### src/rtl/mem_port_arbiter.sv
// mem_port_arbiter
// Shares one single-ported, variable-latency memory between the instruction
// fetch (IF) requester and the data memory (MEM) requester. One transaction
// is in flight at a time. MEM wins when both ask from idle. At a completion
// edge the other requester is granted directly, so there is no idle bubble.
// A watchdog aborts a transaction that the memory never completes.
module mem_port_arbiter #(
    parameter int ADDR_W  = 32,
    parameter int DATA_W  = 32,
    parameter int TIMEOUT = 15
) (
    input  logic              clk,
    input  logic              resetN,
    input  logic              ifReq,
    input  logic [ADDR_W-1:0] ifAddr,
    output logic [DATA_W-1:0] ifRData,
    output logic              ifDone,
    input  logic              dReq,
    input  logic              dWe,
    input  logic [ADDR_W-1:0] dAddr,
    input  logic [DATA_W-1:0] dWData,
    output logic [DATA_W-1:0] dRData,
    output logic              dDone,
    output logic              stallIF,
    output logic              stallMEM,
    output logic              mReq,
    output logic              mWe,
    output logic [ADDR_W-1:0] mAddr,
    output logic [DATA_W-1:0] mWData,
    input  logic [DATA_W-1:0] mRData,
    input  logic              mReady,
    output logic              timeoutErr
);

    typedef enum logic [1:0] {
        IDLE    = 2'd0,
        BUSY_IF = 2'd1,
        BUSY_D  = 2'd2
    } state_t;

    // The abort fires on the busy edge that would bring the count to TIMEOUT.
    localparam logic [7:0] WD_LAST = 8'(TIMEOUT - 1);

    state_t              state_r, state_s;
    logic                m_req_r, m_req_s;
    logic                m_we_r, m_we_s;
    logic [ADDR_W-1:0]   m_addr_r, m_addr_s;
    logic [DATA_W-1:0]   m_wdata_r, m_wdata_s;
    logic [DATA_W-1:0]   if_rdata_r, if_rdata_s;
    logic [DATA_W-1:0]   d_rdata_r, d_rdata_s;
    logic                if_done_r, if_done_s;
    logic                d_done_r, d_done_s;
    logic                timeout_err_r, timeout_err_s;
    logic [7:0]          wd_cnt_r, wd_cnt_s;
    logic                grant_if_s;
    logic                grant_d_s;
    logic                wd_expire_s;

    // Next-state, grant, completion and watchdog decisions
    always_comb begin
        state_s       = state_r;
        m_req_s       = m_req_r;
        m_we_s        = m_we_r;
        m_addr_s      = m_addr_r;
        m_wdata_s     = m_wdata_r;
        if_rdata_s    = if_rdata_r;
        d_rdata_s     = d_rdata_r;
        if_done_s     = 1'b0;
        d_done_s      = 1'b0;
        timeout_err_s = timeout_err_r;
        wd_cnt_s      = wd_cnt_r;
        grant_if_s    = 1'b0;
        grant_d_s     = 1'b0;
        wd_expire_s   = (wd_cnt_r == WD_LAST);

        case (state_r)
            IDLE: begin
                if (dReq) begin
                    grant_d_s = 1'b1;
                end else if (ifReq) begin
                    grant_if_s = 1'b1;
                end else begin
                    m_req_s = 1'b0;
                end
            end
            BUSY_IF: begin
                if (mReady) begin
                    if_done_s  = 1'b1;
                    if_rdata_s = mRData;
                    // IF is still requesting here, so only MEM may follow
                    if (dReq) begin
                        grant_d_s = 1'b1;
                    end else begin
                        state_s = IDLE;
                        m_req_s = 1'b0;
                    end
                end else if (wd_expire_s) begin
                    if_done_s     = 1'b1;
                    if_rdata_s    = {DATA_W{1'b1}};
                    timeout_err_s = 1'b1;
                    m_req_s       = 1'b0;
                    state_s       = IDLE;
                    wd_cnt_s      = wd_cnt_r + 8'd1;
                end else begin
                    wd_cnt_s = wd_cnt_r + 8'd1;
                end
            end
            BUSY_D: begin
                if (mReady) begin
                    d_done_s = 1'b1;
                    // Writes leave the last read value visible to MEM
                    if (m_we_r) begin
                        d_rdata_s = d_rdata_r;
                    end else begin
                        d_rdata_s = mRData;
                    end
                    if (ifReq) begin
                        grant_if_s = 1'b1;
                    end else begin
                        state_s = IDLE;
                        m_req_s = 1'b0;
                    end
                end else if (wd_expire_s) begin
                    d_done_s = 1'b1;
                    if (m_we_r) begin
                        d_rdata_s = d_rdata_r;
                    end else begin
                        d_rdata_s = {DATA_W{1'b1}};
                    end
                    timeout_err_s = 1'b1;
                    m_req_s       = 1'b0;
                    state_s       = IDLE;
                    wd_cnt_s      = wd_cnt_r + 8'd1;
                end else begin
                    wd_cnt_s = wd_cnt_r + 8'd1;
                end
            end
            default: begin
                state_s = IDLE;
                m_req_s = 1'b0;
            end
        endcase

        if (grant_d_s) begin
            state_s   = BUSY_D;
            m_req_s   = 1'b1;
            m_we_s    = dWe;
            m_addr_s  = dAddr;
            m_wdata_s = dWData;
            wd_cnt_s  = 8'd0;
        end else if (grant_if_s) begin
            state_s  = BUSY_IF;
            m_req_s  = 1'b1;
            m_we_s   = 1'b0;
            m_addr_s = ifAddr;
            wd_cnt_s = 8'd0;
        end else begin
            // nothing granted this cycle; values chosen above stand
        end
    end

    // State and registered outputs; reset drops any in-flight transaction
    always_ff @(posedge clk or negedge resetN) begin
        if (!resetN) begin
            state_r       <= IDLE;
            m_req_r       <= 1'b0;
            m_we_r        <= 1'b0;
            m_addr_r      <= {ADDR_W{1'b0}};
            m_wdata_r     <= {DATA_W{1'b0}};
            if_rdata_r    <= {DATA_W{1'b0}};
            d_rdata_r     <= {DATA_W{1'b0}};
            if_done_r     <= 1'b0;
            d_done_r      <= 1'b0;
            timeout_err_r <= 1'b0;
            wd_cnt_r      <= 8'd0;
        end else begin
            state_r       <= state_s;
            m_req_r       <= m_req_s;
            m_we_r        <= m_we_s;
            m_addr_r      <= m_addr_s;
            m_wdata_r     <= m_wdata_s;
            if_rdata_r    <= if_rdata_s;
            d_rdata_r     <= d_rdata_s;
            if_done_r     <= if_done_s;
            d_done_r      <= d_done_s;
            timeout_err_r <= timeout_err_s;
            wd_cnt_r      <= wd_cnt_s;
        end
    end

    assign mReq       = m_req_r;
    assign mWe        = m_we_r;
    assign mAddr      = m_addr_r;
    assign mWData     = m_wdata_r;
    assign ifRData    = if_rdata_r;
    assign dRData     = d_rdata_r;
    assign ifDone     = if_done_r;
    assign dDone      = d_done_r;
    assign timeoutErr = timeout_err_r;
    assign stallIF    = ifReq & ~if_done_r;
    assign stallMEM   = dReq & ~d_done_r;

endmodule

### config.mk
export PLATFORM = ihp-sg13g2
export DESIGN_NAME = mem_port_arbiter
export DESIGN_NICKNAME = d
export VERILOG_FILES = /design/src/rtl/mem_port_arbiter.sv
export SDC_FILE = /design/constraint.sdc
export NUM_CORES = 1
export LEC_CHECK = 0
export ABC_AREA = 1
export BUFFER_PORTS_ARGS = -buffer_cell sg13g2_buf_2
export CELL_PAD_IN_SITES_DETAIL_PLACEMENT = 1
export CELL_PAD_IN_SITES_GLOBAL_PLACEMENT = 1
export CORE_ASPECT_RATIO = 1.4
export CORE_MARGIN = 22
export CORE_UTILIZATION = 39
export CTS_BUF_LIST = sg13g2_buf_4 sg13g2_buf_8 sg13g2_buf_16
export CTS_CLUSTER_DIAMETER = 80
export DETAILED_ROUTE_END_ITERATION = 6
export PLACE_DENSITY = 0.92
export REMOVE_ABC_BUFFERS = 1
export SETUP_SLACK_MARGIN = 0.3
export SYNTH_ARGS = -nofsm -noshare
export SYNTH_HDL_FRONTEND = slang
export SYNTH_SLANG_ARGS = --single-unit
### constraint.sdc
create_clock -name clk -period 1.5 [get_ports clk]
set_clock_uncertainty 0.15 [all_clocks]
set_input_delay 0.075 -clock clk [delete_from_list [all_inputs] [get_ports clk]]
set_output_delay 0.075 -clock clk [all_outputs]
set_load 0.1 [all_outputs]
==> results of run 1 <==
## critical path, cell delays in order, from the launching register on
cell and delay (ns):
dfrbpq_1 0.22, nor2_2 0.09, and2_1 0.12, nand2_2 0.07, nand2_2 0.07, nand2_2 0.14, buf_1 0.12, buf_8 0.09
buf_8 0.08, o21ai_1 0.16
## cells in the final DEF (no fill, tap or decap), drive strengths merged
cell type | Yosys | layout
buf | 44 | 484
dfrbpq | 143 | 143
o21ai | 106 | 106
nor3 | 1 | 1
inv | 48 | 63
nand2 | 145 | 145
nor2 | 43 | 43
mux2 | 32 | 32
xor2 | 1 | 1
dlygate4sd3 | 0 | 136
nand2b | 34 | 34
and2 | 1 | 1
nand4 | 33 | 33
a21oi | 2 | 2
nor2b | 4 | 4
nand3 | 12 | 12
xnor2 | 4 | 4
## worst paths after layout
path,slack [ns],cells past startpoint,to
setup / recovery,0.03,9,ifRData[2]
hold / removal,0.03,6,timeoutErr
setup reg to reg,0.03,9,ifRData[2]
hold reg to reg,0.14,2,dRData[10]
max in group asynchronous,0.39,4,ifRData[18]
min in group asynchronous,0.29,3,dRData[31]
## layer usage
layer	part of all wire [%]	vias up
Metal5	0.069	-
Metal1	-	3436
Metal2	53	4146
Metal4	7.7	8
Metal3	39	497
## logic make-up after synthesis
| logic type | Yosys count | synth area share, % |
|---|---|---|
| simple gates | 273 | 19.02 |
| flops | 143 | 59.70 |
| compound gates | 108 | 8.396 |
| buf+inv | 92 | 7.314 |
| mux | 32 | 4.948 |
| xor+xnor | 5 | 0.6185 |
## metrics by stage
| stage | cell area (um^2) | util, % | instances |
|---|---|---|---|
| final | 20830 | 69.72 | 1244 |
| after global routing | 20830 | 69.72 | 1244 |
| after CTS | 19280 | 64.51 | 1210 |
| after detailed placement | 14440 | 48.31 | 981 |
| after global placement | 14440 | 48.31 | 981 |
| after floorplan | 11150 | - | 609 |
## report_power, final
group | internal, W | switching [W] | total (W)
Combinational | 0.00351 | 0.00884 | 0.0124
Sequential | 0.00758 | 0.000992 | 0.00857
Clock | 0.00319 | 0.00164 | 0.00483
Total | 0.0143 | 0.0115 | 0.0258
## state kept, by name, indices dropped and copies added, names as in the netlist
| register | cells |
|---|---|
| dRData | 32 |
| ifRData | 32 |
| mAddr | 32 |
| mWData | 32 |
| wd_cnt_r | 8 |
| state_r | 2 |
| dDone | 1 |
| ifDone | 1 |
| mReq | 1 |
| mWe | 1 |
| timeoutErr | 1 |
## area by class of cell
cell class	count	area [um^2]	area share (%)
Timing Repair Buffer	571	7773	37.31
Sequential cell	143	7022	33.70
Multi-Input combinational cell	418	4164	19.99
Clock buffer	49	1504	7.219
Inverter	48	290.3	1.393
Clock inverter	15	81.65	0.3919
## timing repair
action,in CTS,in global routing
pin swaps,45,43
gates resized for setup,102,180
endpoints found under the hold margin,149,8
hold buffers,134,2
endpoints found under the setup margin,130,136
setup buffers,31,32
==> metrics.md, run 1 <==
| Metric | Value |
|---|---|
| Seq/Total Area, Yosys | `about 60%` |
| RSZ-0062 raised after global routing | `true` |
| Fillers | `about 1700` |
| Critical Path Start Type | `flip-flop` |
| Kind of critical path | `flip-flop to flip-flop` |
| CP Max Fanout | `8` |
| Total track usage | `between 10% and 20%` |
| Cell row count | `54` |
| Final hold vios | `0` |
| Synth Warn # | `1` |
| Top post-synthesis cells by area | `dfrbpq_1, nand2_1, o21ai_1` |
| TritonCTS clock tree | `done` |
| Top-area cell type share of the netlist area | `between 50% and 60%` |
| Primary FF master, synth | `dfrbpq_1` |
| CP startpoint | `wd_cnt_r[4]` |
| Metal3 Usage GRT | `a little under a fifth` |
| Unique masters post-synth | `24` |
| PwrDens | `around 1200 nW/um^2` |
| DR WL Metal4 | `4242 um` |
| Vias in the first global route | `a little under 8000` |
| Syn Inst Count | `approximately 650` |
| Worst-margin pin slew | `0.2651 ns` |
| Hold Path Class | `input port to flip-flop` |
| Final ANT Viol Nets | `0` |
| Max-fanout violation count | `1` |
| Synthesized flop and latch total | `143` |
| P&R area growth vs syn | `77.56%` |
| Min Hold Slack | `0.03338 ns` |
| Fin. max-slew vios | `0` |
| Final GP Congestion | `0.6103` |
| Fin crit share | `a little under 100%` |
| Io pins | `about 270` |
| CTS sink cnt | `~140` |
| Metal3 routed WL | `around 21000 um` |
| Max frequency | `679.3 MHz` |
| Max-cap violations | `0` |
| Pin count of the biggest net entering global routing | `17` |
| Starting DRT DRC Count | `approximately 700` |
| Violated checks | `max-fanout violations` |
| Die X | `around 190 um` |
| Clock buffer depth | `3` |
| Core ar. | `29880 um^2` |
| Min Tclk post-route | `~1.5 ns` |
| Post-DR wirelength/cell | `44.34 um` |
| # setup viols final | `0` |
| Post-route setup TNS | `0 ns` |
| Routed wire length | `roughly 55000 um` |
| Mapped cell area | `between 10000 and 15000 um^2` |
| Dpl hpwl | `between 20000 and 30000 um` |
| Metal2 Track Usage GR | `between 30% and 40%` |
| Status | `finished, violations left` |
| Max IR drop VDD | `0.01386 V` |
| CTS clk-pin slew, worst paths | `about 0.030 ns` |
| Share of cells above drive strength 1 | `approximately two fifths` |
| Nets | `~1400` |
| Top Usage Layer GRT | `Metal2` |
| Tap Cells | `0` |
| Worst slew margin | `between 80% and 90%` |
| Worst path arrival time | `1.52 ns` |
| Root buf cell | `buf_8` |
| Die height | `249.2 um` |
| Clock latency at the later pin of the worst-skew pair | `~0.37 ns` |
| Dpl ws | `0.06051 ns` |
| Port bufs | `approximately 270` |
| Die area | `47500 um^2` |
| Syn Area/Cell | `17.97 um^2` |
| Most frequent cell after synthesis | `dfrbpq_1` |
| Critical Path RT | `approximately 1.6 ns` |
| Vias per cell | `6.501` |
| R2r startpoint | `wd_cnt_r[4]` |
| Cts bufs inserted | `~50` |
| Worst hold start | `mReady` |
| Initial DRT Pass Iterations | `5` |
| Routed via count | `approximately 8100` |
| Pleak | `669.7 nW` |
| First-pass GRT wire length | `around 68000 um` |
| H-tree Lvls | `5` |
| Starting Density | `about two fifths` |
| Final worst slack | `0.02789 ns` |
| ANT cells | `0` |
| Initial antenna violation count | `1` |
| DRC viols | `0` |
| Gr ovfl total | `0` |
| Synth area leader | `dfrbpq_1` |
| GR Util Metal4 | `less than 1%` |
| Crit. End Element | `flip-flop` |
| Metal2 wire length | `29430 um` |
| Post-synth top cells | `dfrbpq_1, nand2_1, o21ai_1` |
| Total power | `0.02575 W` |
No activity file was read; power rests on OpenSTA's default activity.
==> run 2, diff against run 1 <==
--- a/config.mk
+++ b/config.mk
@@ -5,13 +5,11 @@
 export SDC_FILE = /design/constraint.sdc
 export NUM_CORES = 1
 export LEC_CHECK = 0
-export ABC_AREA = 1
 export BUFFER_PORTS_ARGS = -buffer_cell sg13g2_buf_2
 export CELL_PAD_IN_SITES_DETAIL_PLACEMENT = 1
 export CELL_PAD_IN_SITES_GLOBAL_PLACEMENT = 1
 export CORE_ASPECT_RATIO = 1.4
-export CORE_MARGIN = 22
-export CORE_UTILIZATION = 39
+export CORE_UTILIZATION = 40
 export CTS_BUF_LIST = sg13g2_buf_4 sg13g2_buf_8 sg13g2_buf_16
 export CTS_CLUSTER_DIAMETER = 80
 export DETAILED_ROUTE_END_ITERATION = 6
==> metrics.md, run 2 <==
| Metric | Value |
|---|---|
| Die height | `236.1 um (was 249.2 um)` |
| R2r worst-path depth | `7 (was 9)` |
| Total track usage | `12.67% (was 13.20%)` |
| Violated checks | `max-fanout violations (unchanged)` |
| Worst path arrival time | `1.45 ns (was 1.52 ns)` |
| Fin. max-slew vios | `0 (unchanged)` |
| Total power | `0.02291 W (was 0.02575 W)` |
| Synth area leader | `dfrbpq_1 (unchanged)` |
| WHS Path Cells | `4 (was 6)` |
| Starting Density | `41.10% (was 39.27%)` |
| Gr ovfl total | `0 (unchanged)` |
| WP buf/inv | `3 (unchanged)` |
| Critical Path Start Type | `flip-flop (unchanged)` |
| Critical Path RT | `1.58 ns (was 1.55 ns)` |
| TritonCTS clock tree | `done (unchanged)` |
| Kind of critical path | `flip-flop to flip-flop (unchanged)` |
| Simple-gate area share of the yosys netlist | `5.480% (was 19.02%)` |
| Die X | `178.7 um (was 190.6 um)` |
| Slowest CP cell | `dfrbpq_1 (unchanged)` |
| First-pass GRT wire length | `57610 um (was 67740 um)` |
| PwrDens | `1204 nW/um^2 (was 1236 nW/um^2)` |
| Mapped cell area | `11560 um^2 (was 11730 um^2)` |
| # placed instances | `842 (was 981)` |
| Final GP Congestion | `0.5982 (was 0.6103)` |
| Post-synthesis xor/xnor area fraction | `0.8794% (was 0.6185%)` |
| Clock latency at the later pin of the worst-skew pair | `0.37 ns (about the same)` |
| Initial antenna violation count | `0 (was 1)` |
| Clock buffer depth | `3 (unchanged)` |
| Seq/Total Area, Yosys | `60.63% (was 59.70%)` |
| Most common cell after layout, fill and taps aside | `buf_2 (unchanged)` |
| Post-synth top cells | `dfrbpq_1, inv_1, mux2_1 (was dfrbpq_1, nand2_1, o21ai_1)` |
| Most frequent cell after synthesis | `dfrbpq_1 (unchanged)` |
| Max-fanout violation count | `1 (unchanged)` |
| Top-area cell type share of the netlist area | `60.63% (was 59.70%)` |
| Final ANT Viol Nets | `0 (unchanged)` |
| Post-DR wirelength/cell | `39.18 um (was 44.34 um)` |
| Core ar. | `28120 um^2 (was 29880 um^2)` |
| DRC viols | `0 (unchanged)` |
| Max frequency | `732.0 MHz (was 679.3 MHz)` |
| RSZ-0062 raised after global routing | `true (unchanged)` |
| Synth Warn # | `1 (unchanged)` |
| ANT cells | `0 (unchanged)` |
| Starting DRT DRC Count | `510 (was 697)` |
| Max IR drop VDD | `0.01316 V (was 0.01386 V)` |
| Cell row count | `52 (was 54)` |
| Io pins | `269 (unchanged)` |
| CP peak stage delay | `0.22 ns (about the same)` |
| Largest family of logic cells by synthesized area | `multiplexers (was simple AND/OR/NAND/NOR gates)` |
| Primary FF master, synth | `dfrbpq_1 (unchanged)` |
| Root buf cell | `buf_8 (unchanged)` |
| DR WL Metal4 | `1594 um (was 4242 um)` |
| Min Tclk post-route | `1.366 ns (was 1.472 ns)` |
| CTS clk-pin slew, worst paths | `0.03 ns (about the same)` |
| Unique masters post-synth | `28 (was 24)` |
| CP Max Fanout | `6 (was 8)` |
| Hold Path Class | `input port to flip-flop (unchanged)` |
| CTS sink cnt | `143 (unchanged)` |
| Final hold vios | `0 (unchanged)` |
| Worst slew margin | `88.89% (was 89.43%)` |
| Initial DRT Pass Iterations | `5 (unchanged)` |
| P&R area growth vs syn | `64.61% (was 77.56%)` |
| Synthesized flop and latch total | `143 (unchanged)` |
| Tap Cells | `0 (unchanged)` |
| CP top delay family | `simple AND/OR/NAND/NOR gates (unchanged)` |
| Syn Area/Cell | `21.84 um^2 (was 17.97 um^2)` |
| Routed via count | `6558 (was 8087)` |
| Share of cells above drive strength 1 | `38.70% (was 41.24%)` |
| H-tree Lvls | `5 (unchanged)` |
| Worst-margin pin slew | `0.2785 ns (was 0.2651 ns)` |
| Cts bufs inserted | `49 (unchanged)` |
| Metal3 routed WL | `15030 um (was 21450 um)` |
| Top post-synthesis cells by area | `dfrbpq_1, mux2_1, inv_1 (was dfrbpq_1, nand2_1, o21ai_1)` |
| Status | `finished, violations left (unchanged)` |
| Most frequent cells in the layout | `buf_2, dfrbpq_1, dlygate4sd3_1 (was buf_2, dlygate4sd3_1, dfrbpq_1)` |
| Stages on worst setup path | `7 (was 9)` |
| Pleak | `663.0 nW (was 669.7 nW)` |
| Vias per cell | `6.072 (was 6.501)` |
| Final cell count without fillers | `1080 (was 1244)` |
| Vias in the first global route | `6516 (was 7787)` |
| Crit. End Element | `flip-flop (unchanged)` |
| Pin count of the biggest net entering global routing | `17 (unchanged)` |
| # setup viols final | `0 (unchanged)` |
| Dpl hpwl | `23560 um (was 26380 um)` |
| Die area | `42180 um^2 (was 47500 um^2)` |
| Port bufs | `268 (unchanged)` |
| Nets | `1201 (was 1365)` |
| Topmost layer with routed signal wires | `Metal4 (was Metal5)` |
| Routed wire length | `42320 um (was 55160 um)` |
| Syn Inst Count | `529 (was 653)` |
| Fin crit share | `91.07% (was 98.14%)` |
| Compound-Gate Fraction of Synth Area | `8.014% (was 8.396%)` |
| Metal2 wire length | `25690 um (was 29430 um)` |
| Cell Chain, Critical Path | `nand3_1 -> nor3_2 -> o21ai_1 -> buf_4 -> buf_1 -> buf_8 -> a22oi_1 (was nor2_2 -> and2_1 -> nand2_2 -> nand2_2 -> nand2_2 -> buf_1 -> buf_8 -> buf_8 -> o21ai_1)` |
| Mux contribution to synthesized area | `15.07% (was 4.948%)` |
| Max-cap violations | `0 (unchanged)` |
## run 2: changes by cell type in the layout (fill, tap and decap cells not counted), moves of 8 or more
cell and change:
nand3_1 -9, nand2_1 -61, a21oi_2 +31, mux2_1 +64, a22oi_1 +32, nand2b_1 -31
buf_1 -16, buf_2 -8, nand4_1 -33, o21ai_1 -97, buf_16 -22, inv_1 +60
nor2_2 -8, nand2_2 -77
## run 2: kinds of logic (layout without fill, tap and decap cells)
family	Yosys count	count (layout)
AOI/OAI and AO/OA	78	78
DFF	143	143
buffers and inverters	131	682
and+or+nand+nor	74	74
muxes	96	96
xor gates and xnor gates	7	7
## run 2: through the flow
stage                     hold slack [ns]  TNS (ns)  setup WS, ns  utilization (%)  instance area, um^2
after floorplan                   0.02057    -59.78       -0.7879                -                10960
after global placement            0.08595         0        0.1702            50.12                14090
after detailed placement          0.09311   -0.2691      -0.06369            50.17                14110
after CTS                         0.09331         0        0.2341            65.02                18280
after global routing              0.08653         0       0.05508            67.66                19020
final                              0.1172         0        0.1339            67.66                19020
## run 2: path summary, 6_finish.rpt
kind | start | end | slack, ns
worst max-delay path | wd_cnt_r[2] | dRData[13] | 0.13
worst min-delay path | mRData[27] | ifRData[27] | 0.12
worst max register to register | wd_cnt_r[2] | dRData[13] | 0.13
worst min register to register | dRData[7] | dRData[7] | 0.14
max in group asynchronous | resetN | ifRData[14] | 0.42
min in group asynchronous | resetN | mWData[26] | 0.35
## run 2: metal layers
metal | GRT usage (%) | vias to the layer above
Metal5 | 0 | -
Metal4 | 0.6349 | 0
Metal3 | 15.50 | 202
Metal2 | 36.83 | 3410
Metal1 | - | 2946
## run 2: worst register-to-register path, stage by stage (launching register included)
cell,delay [ns]
dfrbpq_1,0.22
nand3_1,0.17
nor3_2,0.19
o21ai_1,0.12
buf_4,0.11
buf_1,0.09
buf_8,0.08
a22oi_1,0.09
## run 2: layout make-up
type,instances,area [um^2]
multi-input combinational,255,3449
timing repair buffer,517,6418
sequential,143,7014
inverter,101,555.2
fill,1615,9094
clock inverter,15,81.65
clock buffer,49,1504
## run 2: power breakdown
| part | internal (W) | switching, W | total (W) |
|---|---|---|---|
| Clock | 0.00319 | 0.00152 | 0.00471 |
| Combinational | 0.00276 | 0.00741 | 0.0102 |
| Sequential | 0.00729 | 0.000743 | 0.00803 |
| Total | 0.0132 | 0.00967 | 0.0229 |
## run 2: repair_timing
item	in CTS	in global routing
hold endpoints to repair	145	0
pin swaps	53	30
hold buffers	133	0
resized for setup	46	54
setup buffers	16	25
setup endpoints to repair	123	137
==> run 3, diff against run 2 <==
--- a/config.mk
+++ b/config.mk
@@ -8,7 +8,6 @@
 export BUFFER_PORTS_ARGS = -buffer_cell sg13g2_buf_2
 export CELL_PAD_IN_SITES_DETAIL_PLACEMENT = 1
 export CELL_PAD_IN_SITES_GLOBAL_PLACEMENT = 1
-export CORE_ASPECT_RATIO = 1.4
 export CORE_UTILIZATION = 40
 export CTS_BUF_LIST = sg13g2_buf_4 sg13g2_buf_8 sg13g2_buf_16
 export CTS_CLUSTER_DIAMETER = 80
==> metrics.md, run 3 (synthesized netlist as in run 2, its figures left out) <==
| Metric | Value |
|---|---|
| Status | `finished, violations left (unchanged)` |
| Violated checks | `max-fanout violations (unchanged)` |
| Gate power share | `44.9% (was 44.4%)` |
| Final GP Congestion | `0.6132 (was 0.5982)` |
| First-pass GRT wire length | `62800 um (was 57610 um)` |
| ANT cells | `0 (unchanged)` |
| Hold Path Class | `input port to flip-flop (unchanged)` |
| Total track usage | `13.97% (was 12.67%)` |
| Fin crit share | `94.52% (was 91.07%)` |
| CP Max Fanout | `4 (was 6)` |
| Slowest CP cell | `xor2_1 (was dfrbpq_1)` |
| Most common cell after layout, fill and taps aside | `buf_2 (unchanged)` |
| Pin count of the biggest net entering global routing | `17 (unchanged)` |
| Fillers | `1618 (was 1615)` |
| Initial DRT Pass Iterations | `5 (unchanged)` |
| Clock latency at the later pin of the worst-skew pair | `0.37 ns (about the same)` |
| Sw power | `0.01012 W (was 0.009667 W)` |
| Min Hold Slack | `0.07897 ns (was 0.1172 ns)` |
| Vias in the first global route | `6751 (was 6516)` |
| Final hold vios | `0 (unchanged)` |
| WP buf/inv | `3 (unchanged)` |
| Worst path arrival time | `1.51 ns (was 1.45 ns)` |
| Cell row count | `44 (was 52)` |
| Post-DR wirelength/cell | `46.12 um (was 39.18 um)` |
| H-tree Lvls | `5 (unchanged)` |
| Most frequent cells in the layout | `buf_2, dfrbpq_1, dlygate4sd3_1 (unchanged)` |
| Core ar. | `28180 um^2 (was 28120 um^2)` |
| Io pins | `269 (unchanged)` |
| Clock power frac | `20.5% (was 20.6%)` |
| Root buf cell | `buf_8 (unchanged)` |
| Starting Density | `41.01% (was 41.10%)` |
| Die X | `205.0 um (was 178.7 um)` |
| Routed via count | `6928 (was 6558)` |
| Min Tclk post-route | `1.418 ns (was 1.366 ns)` |
| Kind of critical path | `flip-flop to flip-flop (unchanged)` |
| Nets | `1193 (was 1201)` |
| CTS sink cnt | `143 (unchanged)` |
| Critical Path RT | `1.60 ns (was 1.58 ns)` |
| P&R area growth vs syn | `65.85% (was 64.61%)` |
| Share of cells above drive strength 1 | `41.14% (was 38.70%)` |
| Dpl hpwl | `23150 um (was 23560 um)` |
| CP top delay family | `XOR/XNOR gates (was simple AND/OR/NAND/NOR gates)` |
| Post-route setup TNS | `0 ns (unchanged)` |
| Max IR drop VDD | `0.01410 V (was 0.01316 V)` |
| Final ANT Viol Nets | `0 (unchanged)` |
| Worst slew margin | `87.16% (was 88.89%)` |
| Cell Chain, Critical Path | `buf_8 -> buf_16 -> xor2_1 -> buf_1 -> and4_1 -> xnor2_1 -> nor2_2 (was nand3_1 -> nor3_2 -> o21ai_1 -> buf_4 -> buf_1 -> buf_8 -> a22oi_1)` |
| Starting DRT DRC Count | `658 (was 510)` |
| Die area | `42010 um^2 (was 42180 um^2)` |
| Vias per cell | `6.463 (was 6.072)` |
| TritonCTS clock tree | `done (unchanged)` |
| Pleak | `654.9 nW (was 663.0 nW)` |
| Port bufs | `268 (unchanged)` |
| Fin. max-slew vios | `0 (unchanged)` |
| # setup viols final | `0 (unchanged)` |
| Max frequency | `705.3 MHz (was 732.0 MHz)` |
| Gr ovfl total | `0 (unchanged)` |
| RSZ-0062 raised after global routing | `true (unchanged)` |
| PwrDens | `1225 nW/um^2 (was 1204 nW/um^2)` |
| Tap Cells | `0 (unchanged)` |
| CTS clk-pin slew, worst paths | `0.03 ns (about the same)` |
| Switching share of power | `43.10% (was 42.20%)` |
| Die height | `205.0 um (was 236.1 um)` |
| DRC viols | `0 (unchanged)` |
| Critical Path Start Type | `flip-flop (unchanged)` |
| Clock buffer depth | `3 (unchanged)` |
| Max-fanout violation count | `1 (unchanged)` |
| Crit. End Element | `flip-flop (unchanged)` |
| Max-cap violations | `0 (unchanged)` |
| Cts bufs inserted | `49 (unchanged)` |
| Routed wire length | `49440 um (was 42320 um)` |
| Initial antenna violation count | `0 (unchanged)` |
| Total power | `0.02348 W (was 0.02291 W)` |
| CP peak stage delay | `0.23 ns (was 0.22 ns)` |
| Worst-margin pin slew | `0.3219 ns (was 0.2785 ns)` |
| Flop pwr share | `34.6% (was 35.0%)` |
| Cell-internal power | `0.01336 W (was 0.01324 W)` |
[run 3: changes by cell type in the layout (fill, tap and decap cells not counted), sizes merged]
cell,before,now
buf,433,427
dlygate4sd2,1,0
dlygate4sd3,132,131
[run 3: timing repair]
item / 4_1_cts / 5_1_grt
endpoints found under the hold margin: 145 / 0
setup buffers: 17 / 18
hold buffers: 132 / 0
resized for setup: 53 / 75
pin swaps: 19 / 63
setup endpoints to repair: 138 / 135
[run 3: worst register-to-register path, stage delays in order (launching register included)]
cell	delay [ns]
dfrbpq_2	0.21
buf_8	0.09
buf_16	0.07
xor2_1	0.23
buf_1	0.13
and4_1	0.16
xnor2_1	0.16
nor2_2	0.08
[run 3: power by group through the flow]
stage	Combinational, W	Sequential, W	Clock [W]
final	0.0105	0.00812	0.00482
after global routing	0.0108	0.00821	0.00501
after CTS	0.00945	0.00790	0.00465
after detailed placement	0.00894	0.00789	0
after global placement	0.00880	0.00784	0
after floorplan	0.00161	0.0132	0
[run 3: path summary, 6_finish.rpt]
path                                 start          end  slack (ns)  depth (start not counted)
worst max register to register  state_r[1]  wd_cnt_r[3]        0.08                          7
worst min register to register   dRData[3]    dRData[3]        0.13                          2
worst min-delay path                  dReq   state_r[0]        0.08                          6
min in group asynchronous           resetN  wd_cnt_r[6]        0.23                          2
worst max-delay path            state_r[1]  wd_cnt_r[3]        0.08                          7
max in group asynchronous           resetN    mWData[6]        0.45                          4
[run 3: cell type report]
| class | count | area, um^2 | share of cell area (%) |
|---|---|---|---|
| clock buffers | 49 | 1504 | 7.848 |
| flip-flops and latches | 143 | 7018 | 36.62 |
| clock inverters | 15 | 81.65 | 0.4260 |
| multi-input cells | 255 | 3495 | 18.23 |
| inverters | 101 | 555.2 | 2.897 |
| repair buffers | 509 | 6512 | 33.98 |
[run 3: layer usage]
metal	GRT usage, %	up-vias	wire, um
Metal3	18.28	452	18570
Metal5	0	-	7
Metal1	-	2923	-
Metal4	1.357	2	4784
Metal2	38.70	3551	26080
[run 3: per-stage QoR]
stage	utilization, %	cell area, um^2	worst slack (ns)	instances
2_1_floorplan	-	10960	-0.7879	499
3_3_place_gp	49.96	14080	0.1369	842
3_5_place_dp	49.96	14080	0.08074	842
4_1_cts	64.80	18260	0.2707	1055
5_1_grt	68.01	19170	0.04522	1072
6_report	68.01	19170	0.08220	1072
